## config.mk

```make
export PLATFORM = ihp-sg13g2
export DESIGN_NAME = requant_maxpool
export DESIGN_NICKNAME = d
export VERILOG_FILES = /design/src/rtl/requant_maxpool.sv
export SDC_FILE = /design/constraint.sdc
export NUM_CORES = 1
export LEC_CHECK = 0
export BUFFER_PORTS_ARGS = -buffer_cell sg13g2_buf_4
export CELL_PAD_IN_SITES_DETAIL_PLACEMENT = 1
export CELL_PAD_IN_SITES_GLOBAL_PLACEMENT = 1
export CORE_MARGIN = 20
export CORE_UTILIZATION = 46
export DETAILED_ROUTE_END_ITERATION = 7
export PLACE_DENSITY_LB_ADDON = 0.1
export SLEW_MARGIN = 20
export SYNTH_ARGS = -nofsm -noshare
export SYNTH_HDL_FRONTEND = slang
export SYNTH_SLANG_ARGS = --single-unit
```

## constraint.sdc

```tcl
create_clock -name clk -period 2.2 [get_ports clk]
set_input_delay 0.11 -clock clk [delete_from_list [all_inputs] [get_ports clk]]
set_output_delay 0.11 -clock clk [all_outputs]
set_load 0.05 [all_outputs]
```

## src/rtl/requant_maxpool.sv

```systemverilog
// Requantize 25-bit conv results to 8 bits and 2x2 max-pool them in raster order.
// One pooled byte leaves per completed window, one cycle after its last sample.
module requant_maxpool #(
    parameter int ROW_LEN = 24,
    parameter int COL_LEN = 24,
    parameter int IN_W    = 25,
    parameter int OUT_W   = 8,
    parameter int SHIFT   = 8
) (
    input  logic             clk,
    input  logic             reset,
    input  logic             start,
    input  logic             in_valid,
    input  logic [IN_W-1:0]  in_data,
    output logic             out_valid,
    output logic [OUT_W-1:0] out_data,
    output logic             frame_done
);

    localparam int CW = (ROW_LEN > 2) ? $clog2(ROW_LEN) : 1;
    localparam int RW = (COL_LEN > 2) ? $clog2(COL_LEN) : 1;
    localparam int LD = ROW_LEN / 2;
    localparam int LW = (LD > 1) ? $clog2(LD) : 1;

    logic [CW-1:0]    col_q, col_d;
    logic [RW-1:0]    row_q, row_d;
    logic [OUT_W-1:0] hold_q, hold_d;
    logic             out_valid_q, out_valid_d;
    logic [OUT_W-1:0] out_data_q, out_data_d;
    logic             frame_done_q, frame_done_d;

    logic [OUT_W-1:0] lb_q [LD];
    logic             lb_we;
    logic [LW-1:0]    lb_idx;
    logic [OUT_W-1:0] lb_rd;

    logic [IN_W-1:0]  shifted;
    logic [OUT_W-1:0] q;
    logic [OUT_W-1:0] hmax;
    logic [OUT_W-1:0] pool;
    logic             last_col;
    logic             last_row;

    // Anything above the output range saturates to all-ones.
    always_comb begin
        shifted = in_data >> SHIFT;
        q       = (|shifted[IN_W-1:OUT_W]) ? '1 : shifted[OUT_W-1:0];
        lb_idx  = LW'(col_q >> 1);
        lb_rd   = lb_q[lb_idx];
        hmax    = (q > hold_q) ? q : hold_q;
        pool    = (lb_rd > hmax) ? lb_rd : hmax;
        last_col = (col_q == CW'(ROW_LEN - 1));
        last_row = (row_q == RW'(COL_LEN - 1));
    end

    always_comb begin
        col_d        = col_q;
        row_d        = row_q;
        hold_d       = hold_q;
        out_data_d   = out_data_q;
        out_valid_d  = 1'b0;
        frame_done_d = 1'b0;
        lb_we        = 1'b0;
        if (!start) begin
            col_d      = '0;
            row_d      = '0;
            hold_d     = '0;
            out_data_d = '0;
        end else if (in_valid) begin
            if (!col_q[0]) begin
                hold_d = q;
            end else if (!row_q[0]) begin
                lb_we = 1'b1;
            end else begin
                out_data_d   = pool;
                out_valid_d  = 1'b1;
                frame_done_d = last_col && last_row;
            end
            if (last_col) begin
                col_d = '0;
                row_d = last_row ? '0 : row_q + 1'b1;
            end else begin
                col_d = col_q + 1'b1;
            end
        end
    end

    always_ff @(posedge clk or posedge reset) begin
        if (reset) begin
            col_q        <= '0;
            row_q        <= '0;
            hold_q       <= '0;
            out_valid_q  <= 1'b0;
            out_data_q   <= '0;
            frame_done_q <= 1'b0;
        end else begin
            col_q        <= col_d;
            row_q        <= row_d;
            hold_q       <= hold_d;
            out_valid_q  <= out_valid_d;
            out_data_q   <= out_data_d;
            frame_done_q <= frame_done_d;
        end
    end

    // Every entry is written on an even row before the odd row reads it.
    always_ff @(posedge clk) begin
        if (lb_we) begin
            lb_q[lb_idx] <= hmax;
        end
    end

    assign out_valid  = out_valid_q;
    assign out_data   = out_data_q;
    assign frame_done = frame_done_q;

endmodule

```

# Yosys cells after proc, flatten, opt, wreduce, memory -nomap -nowiden
# Memories as Yosys holds them, arrays and structs flattened.
# Index checks and enable logic that the tools add are counted.
# word_totals
ramBits	96
input_bits	29
wordCells	54
output_inout_bits	10
regBits	28
n_memories	1
# op_classes
n_addsub	2
magnitude_cmp	2
n_reduce_logical	5
muxes	31
eq_ne	7
# mem_list
memory	words	width	rd	rd_clocked_by_memory_dff	write_ports	line_no	rtl
lb_q	12	8	1	0	1	32	logic [OUT_W-1:0] lb_q [LD];
# ops
operator	count
$mux W8	10
$mux W5	7
$gt A8 B8 Y1	2
$mux W1	14
$add A5 B1 Y5 const B	2
$eq A5 B5 Y1 const B	2
$reduce_or A9 Y1	1
$ne A2 B1 Y1 const B	4
$reduce_and A2 Y1	2
$reduce_and A3 Y1	1
$ne A2 B2 Y1 const B	1
$logic_and A1 B1 Y1	1

# Depth between registers and ports, before layout
# Gate-level depths: netlist (run 1).
# logic_depth
word_depth	10
depth_mapped	17
ltp_nobuf	11

# Worst setup path after synthesis (run 1)
# Ideal clock, no wire load.
# synth_timing
kind	register to register
start	register col_q[2]
end	register out_data_q[2], in the netlist out_data[2]
setup_time_ps	121
required_ps	2079
stages_incl_launch_ff	16
arrival_time_ps	1926
period_less_slack_ps	2047
n_path_buf	5
path_slack_ps	153
path_cell_list	dfrbpq_1 > buf_2 > buf_4 > buf_4 > mux4_1 > a221oi_1 > mux2_1 > a22oi_1 > mux2_1 > a221oi_1 > nor4_1 > o21ai_1 > buf_2 > buf_8 > a21o_1 > nand3_1
# synth_via
elab_chain_len	7
# synth_rtl
element	line_no	rtl
start: declaration	25	logic [CW-1:0] col_q, col_d;
start signal: assignment	97	col_q <= col_d;
$mem_v2 Z12 W8 *	--	
$gt A8 B8 Y1	51	pool = (lb_rd > hmax) ? lb_rd : hmax;
$mux W8 *	51	
$mux W8 *	72	end else if (!row_q[0]) begin
$mux W8 *	70	if (!col_q[0]) begin
$mux W8 *	69	end else if (in_valid) begin
$mux W8 *	64	if (!start) begin
end signal: assignment	101	out_data_q <= out_data_d;
end: declaration	29	logic [OUT_W-1:0] out_data_q, out_data_d;
# Mark *: on every way between the ends. The rest lies on a longest branch, timed or not. The select of a mux whose other input is x is not followed.
# A chain may end at the register's enable or synchronous reset.

# Worst setup path in the final report (run 1)
# layout_timing
start	register hold_q[3]
end	register out_data_q[0], in the netlist out_data[0]
# layout_via
elab_chain_len	8
# layout_rtl
element	line_no	rtl
start: declaration	27	logic [OUT_W-1:0] hold_q, hold_d;
start signal: assignment	99	hold_q <= hold_d;
$gt A8 B8 Y1	50	hmax = (q > hold_q) ? q : hold_q;
$mux W8 *	50	
$gt A8 B8 Y1	51	
$mux W8 *	51	
$mux W8 *	72	
$mux W8 *	70	
$mux W8 *	69	
$mux W8 *	64	
# Marked as above.

==> impl_results.md, run 1 <==
- Share of cells above drive strength 1: 14.44%
- R2R Setup Slk: 0.03 ns
- Fin. max-slew vios: 0
- FF+latch area: 6084 um^2
- Avg Inst Size Synth: 20.21 um^2
- CTS tree: built
- Minimum clock period: 2.167 ns
- Finish-stage setup viols: 0
- Worst-path maximum fanout: 8
- Tap cell count: 0
- Failing checks: fanout limit
- Total clock sinks: 124
- Synth-to-Final Area Change: 26.02%
- Via-per-instance ratio: 6.089
- Worst r2r path cells: 14
- GRT overflow: 0
- I/O pins: 39
- Antenna diodes: 0
- Area occupied by multi-input gates: 5501 um^2
- Crit path largest cell delay: 0.27 ns
- Max H-tree Level: 5
- Post-synthesis sequential area ratio: 49.93%
- Pin count of the biggest net entering global routing: 17
- RSZ-0062 raised after global routing: yes
- CORE AREA: 25,760 um^2
- Fmax: 461.4 MHz
- Iteration-0 DRC Markers: 286
- Drc violations: 0
- CP Launch Type: flop
- Buf/Inv on CP: 3
- Clk slew on worst S/H paths: 0.02 ns
- CP max stage cell: a221oi_1
- Actual slew at the worst max-slew pin: 0.3618 ns
- Netlist Area Pre-Place: 12,170 um^2
- Worst path cell trace: xor2_1, a221oi_1, a22oi_1, a21o_1, a22oi_1, buf_8, buf_2, nand2_1, a221oi_1, nor4_2, o21ai_1, buf_4, nand4_1, nand3_1
- Post-synth top area cell: dfrbpq_1
- Worst setup path class: flop to flop
- Arr. time, crit path: 2.41 ns
- Vias in the first global route: 5,492
- Leakage power: 684.4 nW
- Final net count: 858
- Status: finished, violations left
- Total CTS buffers: 49
- Reg-to-Reg End: out_data[0]$_DFFE_PP0P_
- Starting Density: 47.24%
- Clock root buffer master: buf_8
- Largest cells by area after synthesis: dfrbpq_1 (50%), mux2_1 (18%), mux4_1 (6.9%)
- Clk Latency, worst-skew pair: 0.37 ns
- Filler cells: 1,560
- Max-fanout violation count: 1
- YS warnings: 1
- Critical Path End Type: flop
- Area share of the largest cell type after synthesis: 49.93%
- Main synth FF type: dfrbpq_1
- Final Util: 59.53%
- Leading cell types by count after synthesis: dfrbpq_1 (124), mux2_1 (119), nor2_1 (43), buf_1 (41), nand2_1 (33)
- Post-DRT Antenna Nets: 0
- Worst Skew: 0.004752 ns
- First-pass GRT wire length: 39.20 mm
- Crit Reg-Reg Startpoint: hold_q[3]$_DFFE_PP0P_
- Peak supply drop: 0.009759 V
- PwrDens: 442.2 nW/um^2
- Fin. Hold Viols: 0
- Routed WL: 24.96 mm
- Final setup TNS: 0 ns
- Wire length per cell: 30.03 um
- Max_cap viols: 0
- Dpl hpwl: 18.39 mm
- Routability congestion estimate: 0.5409
- Global Route Usage Sum: 8.285%
- Cells after Synth: 602
- Post-synthesis register bit count: 124
- Netlist cell types: 33
- Rows: 42
- CTS Buffer Depth: 3
- Via Count: 5,060
- Fin crit share: 98.51%
- Initial antenna violation count: 0
- Critical path data required time: 2.44 ns
- DIE WIDTH: 202.6 um
- DR pass1 iterations: 4
- Die Y-Extent: 202.6 um
- Slew Limit Headroom: 85.57%
- Largest delay contributor family on the critical path: compound AO/OA/AOI/OAI gates
- Min-Delay Path Class: input port to async pin
- Area of the die: 41,060 um^2
- PortBufs: 30
- Top-count cell post-synth: dfrbpq_1
## sequential cells by signal (all words and copies together), names as in the netlist
register / flops
lb_q: 96
hold_q: 8
out_data: 8
col_q: 5
row_q: 5
frame_done: 1
out_valid: 1
## metal layers
| layer | global-route usage, % | part of all wire (%) | routed length [um] |
|---|---|---|---|
| Metal5 | 0 | 0 | 0 |
| Metal2 | 21.57 | 55 | 13720 |
| Metal4 | 0.2468 | 3.1 | 773 |
| Metal3 | 12.38 | 42 | 10460 |
## through the flow
step	instances	setup WS (ns)	total power [mW]	hold slack, ns	cell area [um^2]
after global routing	831	-0.1123	6.984	0.06889	15330
after CTS	828	0.001036	6.797	0.05368	15230
after detailed placement	768	-0.1050	3.747	0.2836	13610
final	831	0.03287	6.781	0.07133	15330
after floorplan	697	0.1531	3.583	0.1983	12860
after global placement	768	0.01916	3.725	0.2705	13610
## worst reg2reg max path, stage by stage, from the launching register on
cell	delay, ns
dfrbpq_2	0.19
xor2_1	0.12
a221oi_1	0.12
a22oi_1	0.14
a21o_1	0.15
a22oi_1	0.13
buf_8	0.12
buf_2	0.08
nand2_1	0.07
a221oi_1	0.27
nor4_2	0.11
o21ai_1	0.16
buf_4	0.17
nand4_1	0.14
nand3_1	0.08
## cells in the final DEF (no fill, tap or decap), drive strengths merged
cell / count
nand2b: 16
nor2b: 8
dfrbpq: 124
nor3: 20
o21ai: 13
nor2: 43
nand2: 33
inv: 25
dlygate4sd3: 2
or3: 1
buf: 186
a21o: 12
xnor2: 8
a21oi: 23
xor2: 7
a22oi: 10
and2: 15
nand3b: 3
and3: 4
a221oi: 7
or2: 2
nor4: 5
nand3: 16
and4: 1
mux4: 22
tiehi: 96
nand4: 10
mux2: 119
## area by class of cell
type	count	area share, %
clock buffer	49	9.810
clock inverter	4	0.1420
inverter	21	0.7455
multi-input combinational	398	35.88
sequential	124	39.68
tie	96	4.544
timing repair buffer	139	9.206
## what timing repair did
action                                  in CTS  in global routing
pin swaps                                    3                 26
resized for setup                            6                 20
setup buffers                                5                  8
hold buffers                                 2                  0
endpoints found under the setup margin       7                 23
endpoints found under the hold margin        5                  0
## worst max-delay path by stage
stage	start	end	slack (ns)	depth (start not counted)
after floorplan	col_q[2]$_DFFE_PP0P_	out_data[2]$_DFFE_PP0P_	0.15	15
after detailed placement	in_data[22]	out_data[0]$_DFFE_PP0P_	-0.11	16
after global placement	in_data[22]	out_data[6]$_DFFE_PP0P_	0.02	16
final	hold_q[3]$_DFFE_PP0P_	out_data[0]$_DFFE_PP0P_	0.03	14
after CTS	hold_q[2]$_DFFE_PP0P_	out_data[6]$_DFFE_PP0P_	0.001	15
after global routing	col_q[2]$_DFFE_PP0P_	out_data[6]$_DFFE_PP0P_	-0.11	13
## power breakdown
| part | internal [mW] | switching, mW | total, mW |
|---|---|---|---|
| sequential | 3.15 | 0.0362 | 3.19 |
| clock | 2.16 | 0.866 | 3.02 |
| combinational | 0.288 | 0.280 | 0.568 |
## cell families (layout without fill, tap and decap cells)
family	after synthesis	in the layout	share of synthesized area (%)
simple gates	177	177	12.77
mux	141	141	24.64
flops	124	124	49.93
buf+inv	79	213	5.160
compound gates	65	65	5.664
xor+xnor	15	15	1.789
other cells	1	96	0.05965
(Power assumes the default switching activity.)
==> run 2, diff against run 1 <==
--- a/config.mk
+++ b/config.mk
@@ -12,6 +12,7 @@
 export CORE_UTILIZATION = 46
 export DETAILED_ROUTE_END_ITERATION = 7
 export PLACE_DENSITY_LB_ADDON = 0.1
+export RECOVER_POWER = 25
 export SLEW_MARGIN = 20
 export SYNTH_ARGS = -nofsm -noshare
 export SYNTH_HDL_FRONTEND = slang
==> impl_results.md, run 2 (synthesis results as in run 1) <==
- Worst path cell trace: xor2_1, a221oi_1, a22oi_1, a21o_1, a22oi_1, buf_8, buf_2, nand2_1, a221oi_1, nor4_2, o21ai_1, buf_4, nand4_1, nand3_1 (unchanged)
- Max_cap viols: 0 (unchanged)
- Antenna diodes: 0 (unchanged)
- Worst-path maximum fanout: 8 (unchanged)
- Fin crit share: 98.83% (was 98.51%)
- Routed WL: 24.95 mm (was 24.96 mm)
- Via Count: 5,046 (was 5,060)
- Clock root buffer master: buf_8 (unchanged)
- Total CTS buffers: 49 (unchanged)
- Worst setup path class: flop to flop (unchanged)
- CP Launch Type: flop (unchanged)
- PwrDens: 444.3 nW/um^2 (was 442.2 nW/um^2)
- Total clock sinks: 124 (unchanged)
- Die Y-Extent: 202.6 um (unchanged)
- Pin count of the biggest net entering global routing: 17 (unchanged)
- CTS Buffer Depth: 3 (unchanged)
- Min-Delay Path Class: input port to flop (was input port to async pin)
- Critical path data required time: 2.44 ns (about the same)
- Failing checks: fanout limit (unchanged)
- Fin. max-slew vios: 0 (unchanged)
- Vias in the first global route: 5,492 (unchanged)
- CP max stage cell: a221oi_1 (unchanged)
- RSZ-0062 raised after global routing: yes (unchanged)
- Area of the die: 41,060 um^2 (unchanged)
- Fin. Hold Viols: 0 (unchanged)
- Critical Path Source: hold_q[3]$_DFFE_PP0P_ (unchanged)
- Status: finished, violations left (unchanged)
- Tap cell count: 0 (unchanged)
- Worst Skew: 0.004785 ns (was 0.004752 ns)
- Arr. time, crit path: 2.42 ns (was 2.41 ns)
- Synth-to-Final Area Change: 25.42% (was 26.02%)
- Starting Density: 47.24% (unchanged)
- Dpl hpwl: 18.39 mm (unchanged)
- Clk slew on worst S/H paths: 0.03 ns (was 0.02 ns)
- Finish-stage setup viols: 0 (unchanged)
- CORE AREA: 25,760 um^2 (unchanged)
- Initial antenna violation count: 0 (unchanged)
- First-pass GRT wire length: 39.20 mm (unchanged)
- Crit path largest cell delay: 0.27 ns (about the same)
- Via-per-instance ratio: 6.072 (was 6.089)
- Rows: 42 (unchanged)
- Global Route Usage Sum: 8.285% (unchanged)
- Final Util: 59.25% (was 59.53%)
- Post-DRT Antenna Nets: 0 (unchanged)
- Most frequent cells in the layout: mux2_1 (119), dfrbpq_1 (119), tiehi (96) (unchanged)
- Max reg flops: 96 (unchanged)
- Actual slew at the worst max-slew pin: 0.3603 ns (was 0.3618 ns)
- DR pass1 iterations: 4 (unchanged)
- DIE WIDTH: 202.6 um (unchanged)
- Max-fanout violation count: 1 (unchanged)
- CTS tree: built (unchanged)
- Iteration-0 DRC Markers: 284 (was 286)
- I/O pins: 39 (unchanged)
- Slew Limit Headroom: 85.63% (was 85.57%)
- Clk Latency, worst-skew pair: 0.37 ns (about the same)
- Final net count: 858 (unchanged)
- PortBufs: 30 (unchanged)
- Minimum clock period: 2.174 ns (was 2.167 ns)
- GRT overflow: 0 (unchanged)
- Fmax: 459.9 MHz (was 461.4 MHz)
- Routability congestion estimate: 0.5409 (unchanged)
- Peak supply drop: 0.009754 V (was 0.009759 V)
- Wire length per cell: 30.02 um (was 30.03 um)
- Crit Reg-Reg Startpoint: hold_q[3]$_DFFE_PP0P_ (unchanged)
- Critical Path End Type: flop (unchanged)
- Leakage power: 685.6 nW (was 684.4 nW)
- Drc violations: 0 (unchanged)
- Share of cells above drive strength 1: 13.12% (was 14.44%)
- Hold Path Origin: in_data[8]
- Max H-tree Level: 5 (unchanged)
- Most flops, register: lb_q (unchanged)
- Hold WS: 0.07197 ns (was 0.07133 ns)
## run 2: cell types whose count changed in the layout (fill, tap and decap cells not counted), sizes merged
cell	before	now
buf	186	185
dlygate4sd2	0	1
## run 2: worst paths after layout
path | to | slack (ns) | cells past startpoint
setup / recovery | out_data[0]$_DFFE_PP0P_ | 0.03 | 14
hold / removal | hold_q[0]$_DFFE_PP0P_ | 0.07 | 4
setup reg to reg | out_data[0]$_DFFE_PP0P_ | 0.03 | 14
hold reg to reg | out_data[7]$_DFFE_PP0P_ | 0.29 | 2
max in group asynchronous | col_q[4]$_DFFE_PP0P_ | 1.65 | 3
min in group asynchronous | frame_done$_DFF_PP0_ | 0.21 | 2
## run 2: worst max-delay path, delay by kind of cell (launching register included)
kind            cells  cell delay, ns
xor+xnor            1            0.12
simple gates        4            0.41
compound gates      6            0.97
buf+inv             3            0.37
flops               1            0.19
## run 2: final cells by class
class / count / area, um^2
Multi-Input combinational cell: 398 / 5501
Clock inverter: 4 / 21.77
Sequential cell: 124 / 6084
Fill cell: 1570 / 10500
Inverter: 21 / 114.3
Clock buffer: 49 / 1504
Timing Repair Buffer: 139 / 1339
Tie cell: 96 / 696.7
## run 2: timing repair
action / CTS / global route
hold buffers: 2 / 0
gates cloned: 0 / 0
setup buffers: 5 / 8
resized for setup: 6 / 20
pin swaps: 3 / 26
endpoints found under the setup margin: 7 / 23
hold endpoints to repair: 5 / 0
## run 2: metal layers
metal   wire [um]  part of all wire (%)  GRT usage [%]
Metal5          0                     0              0
Metal4        682                   2.7         0.2468
Metal3      10460                    42          12.38
Metal2      13810                    55          21.57
## run 2: metrics by stage
stage          area (um^2)  cells  power [mW]  TNS (ns)  setup WS [ns]
6_report             15260    831       6.781         0        0.02566
5_1_grt              15260    831       6.983   -0.6397        -0.1123
4_1_cts              15230    828       6.797         0       0.001036
3_5_place_dp         13610    768       3.747   -0.6015        -0.1050
3_3_place_gp         13610    768       3.725         0        0.01916
2_1_floorplan        12860    697       3.583         0         0.1531
## run 2: report_power, final
group | internal (mW) | switching [mW]
registers | 3.15 | 0.0363
logic | 0.287 | 0.280
clock network | 2.16 | 0.866
==> run 3, diff against run 2 <==
--- a/config.mk
+++ b/config.mk
@@ -13,6 +13,7 @@
 export DETAILED_ROUTE_END_ITERATION = 7
 export PLACE_DENSITY_LB_ADDON = 0.1
 export RECOVER_POWER = 25
+export REMOVE_ABC_BUFFERS = 1
 export SLEW_MARGIN = 20
 export SYNTH_ARGS = -nofsm -noshare
 export SYNTH_HDL_FRONTEND = slang
==> impl_results.md, run 3 (synthesis results as in run 1) <==
- Status: finished, violations left (unchanged)
- Failing checks: fanout limit (unchanged)
- Starting Density: 47.24% (unchanged)
- RSZ-0062 raised after global routing: yes (unchanged)
- Share of cells above drive strength 1: 12.24% (was 13.12%)
- Post-DRT Antenna Nets: 0 (unchanged)
- Dpl hpwl: 17.86 mm (was 18.39 mm)
- Max_cap viols: 0 (unchanged)
- Max-fanout violation count: 1 (unchanged)
- FF+latch area: 6084 um^2 (unchanged)
- Die Y-Extent: 202.6 um (unchanged)
- Wire length per cell: 29.42 um (was 30.02 um)
- Arr. time, crit path: 2.34 ns (was 2.42 ns)
- CORE AREA: 25,760 um^2 (unchanged)
- Final setup TNS: 0 ns (unchanged)
- Global Route Usage Sum: 8.012% (was 8.285%)
- Finish-stage setup viols: 0 (unchanged)
- Seq pwr share: 47.3% (was 47.1%)
- Initial antenna violation count: 0 (unchanged)
- Via Count: 4,966 (was 5,046)
- Most frequent cells in the layout: mux2_1 (119), dfrbpq_1 (119), tiehi (96) (unchanged)
- Leakage power: 692.6 nW (was 685.6 nW)
- Vias in the first global route: 5,499 (was 5,492)
- Area occupied by multi-input gates: 5470 um^2 (was 5501 um^2)
- DIE WIDTH: 202.6 um (unchanged)
- Via-per-instance ratio: 6.078 (was 6.072)
- Routability congestion estimate: 0.5351 (was 0.5409)
- Logic pwr share: 8.0% (was 8.4%)
- CTS tree: built (unchanged)
- Setup ws final: 0.1119 ns (was 0.02566 ns)
- Clock power share: 44.8% (was 44.6%)
- Switching share of power: 17.30% (was 17.44%)
- Minimum clock period: 2.088 ns (was 2.174 ns)
- I/O pins: 39 (unchanged)
- First-pass GRT wire length: 37.87 mm (was 39.20 mm)
- Total clock sinks: 124 (unchanged)
- Worst setup path class: flop to flop (unchanged)
- Critical Path End Type: flop (unchanged)
- Worst slack at placement: -0.1030 ns (was -0.1050 ns)
- Clk slew on worst S/H paths: 0.03 ns (about the same)
- Actual slew at the worst max-slew pin: 0.5539 ns (was 0.3603 ns)
- Max H-tree Level: 5 (unchanged)
- GRT overflow: 0 (unchanged)
- Worst-path maximum fanout: 6 (was 8)
- Pin count of the biggest net entering global routing: 17 (unchanged)
- Total CTS buffers: 49 (unchanged)
- Hold Path Depth: 5 (was 4)
- PwrDens: 446.4 nW/um^2 (was 444.3 nW/um^2)
- Power Internal: 5.581 mW (was 5.598 mW)
- Antenna diodes: 0 (unchanged)
- P_sw: 1.168 mW (was 1.183 mW)
- Max reg flops: 96 (unchanged)
- DR pass1 iterations: 4 (unchanged)
- Iteration-0 DRC Markers: 214 (was 284)
- Routed WL: 24.04 mm (was 24.95 mm)
- PortBufs: 30 (unchanged)
- Worst r2r path cells: 13 (was 14)
- Area of the die: 41,060 um^2 (unchanged)
- Min-Delay Path Class: input port to flop (unchanged)
- Peak supply drop: 0.004652 V (was 0.009754 V)
- Fin. Hold Viols: 0 (unchanged)
- Clk Latency, worst-skew pair: 0.37 ns (about the same)
- Final net count: 844 (was 858)
- Synth-to-Final Area Change: 24.28% (was 25.42%)
- Tap cell count: 0 (unchanged)
- Filler cells: 1,571 (was 1,570)
- Final Util: 58.71% (was 59.25%)
- CTS Buffer Depth: 3 (unchanged)
- Clock root buffer master: buf_8 (unchanged)
- Most flops, register: lb_q (unchanged)
- Rows: 42 (unchanged)
- Fin crit share: 94.91% (was 98.83%)
- Tot Pwr: 6.750 mW (was 6.781 mW)
- CP Launch Type: flop (unchanged)
- Slew Limit Headroom: 77.91% (was 85.63%)
- Critical path data required time: 2.45 ns (was 2.44 ns)
- Fin. max-slew vios: 0 (unchanged)
- Fmax: 478.9 MHz (was 459.9 MHz)
- Drc violations: 0 (unchanged)
- Worst Skew: 0.01535 ns (was 0.004785 ns)
run 3: worst max-delay path: stages, from the launching register on:
cell      delay (ns)
dfrbpq_1        0.25
buf_4           0.19
mux4_1          0.26
and2_1          0.09
a21o_2          0.15
a22oi_1         0.13
nand2_1         0.07
mux2_1          0.12
a221oi_1        0.12
nor4_1          0.09
o21ai_1         0.17
buf_2           0.15
a21o_1          0.11
nand3_1         0.07
run 3: worst paths after layout:
kind | start | endpoint | slack [ns]
worst max-delay path | col_q[1]$_DFFE_PP0P_ | out_data[3]$_DFFE_PP0P_ | 0.11
worst min-delay path | in_data[15] | hold_q[7]$_DFFE_PP0P_ | 0.06
worst max register to register | col_q[1]$_DFFE_PP0P_ | out_data[3]$_DFFE_PP0P_ | 0.11
worst min register to register | out_data[7]$_DFFE_PP0P_ | out_data[7]$_DFFE_PP0P_ | 0.28
max in group asynchronous | reset | out_data[6]$_DFFE_PP0P_ | 1.41
min in group asynchronous | reset | hold_q[7]$_DFFE_PP0P_ | 0.26
run 3: power by group through the flow:
stage          sequential, mW  combinational (mW)  clock, mW
4_1_cts                  3.19               0.532       3.05
6_report                 3.19               0.538       3.02
3_5_place_dp             3.21               0.523          0
3_3_place_gp             3.21               0.510          0
2_1_floorplan            3.21               0.339          0
5_1_grt                  3.20               0.598       3.17
run 3: per-layer routing:
layer	wire (um)	part of all wire [%]	vias to the layer above	GRT usage [%]
Metal4	632	2.6	0	0.2038
Metal1	-	-	2581	-
Metal2	13170	55	2311	20.22
Metal3	10240	43	74	12.50
Metal5	0	0	-	0
run 3: what timing repair did:
action	4_1_cts	5_1_grt
gates cloned	0	0
endpoints found under the hold margin	3	0
setup buffers	1	6
gates resized for setup	1	8
hold buffers	2	0
endpoints found under the setup margin	7	24
pin swaps	1	15
run 3: stage by stage:
| stage | hold WS, ns | cells | cell area [um^2] |
|---|---|---|---|
| 3_5_place_dp | 0.2783 | 755 | 13540 |
| 3_3_place_gp | 0.2704 | 755 | 13540 |
| 6_report | 0.05631 | 817 | 15120 |
| 5_1_grt | 0.06493 | 817 | 15120 |
| 4_1_cts | 0.03885 | 811 | 15110 |
| 2_1_floorplan | 0.1983 | 639 | 12340 |
run 3: area by class of cell:
type / count / share of cell area [%]
sequential: 124 / 40.23
tie: 96 / 4.608
inverter: 21 / 0.7559
timing repair buffer: 125 / 8.135
clock inverter: 4 / 0.1440
clock buffer: 49 / 9.947
multi-input combinational: 398 / 36.18
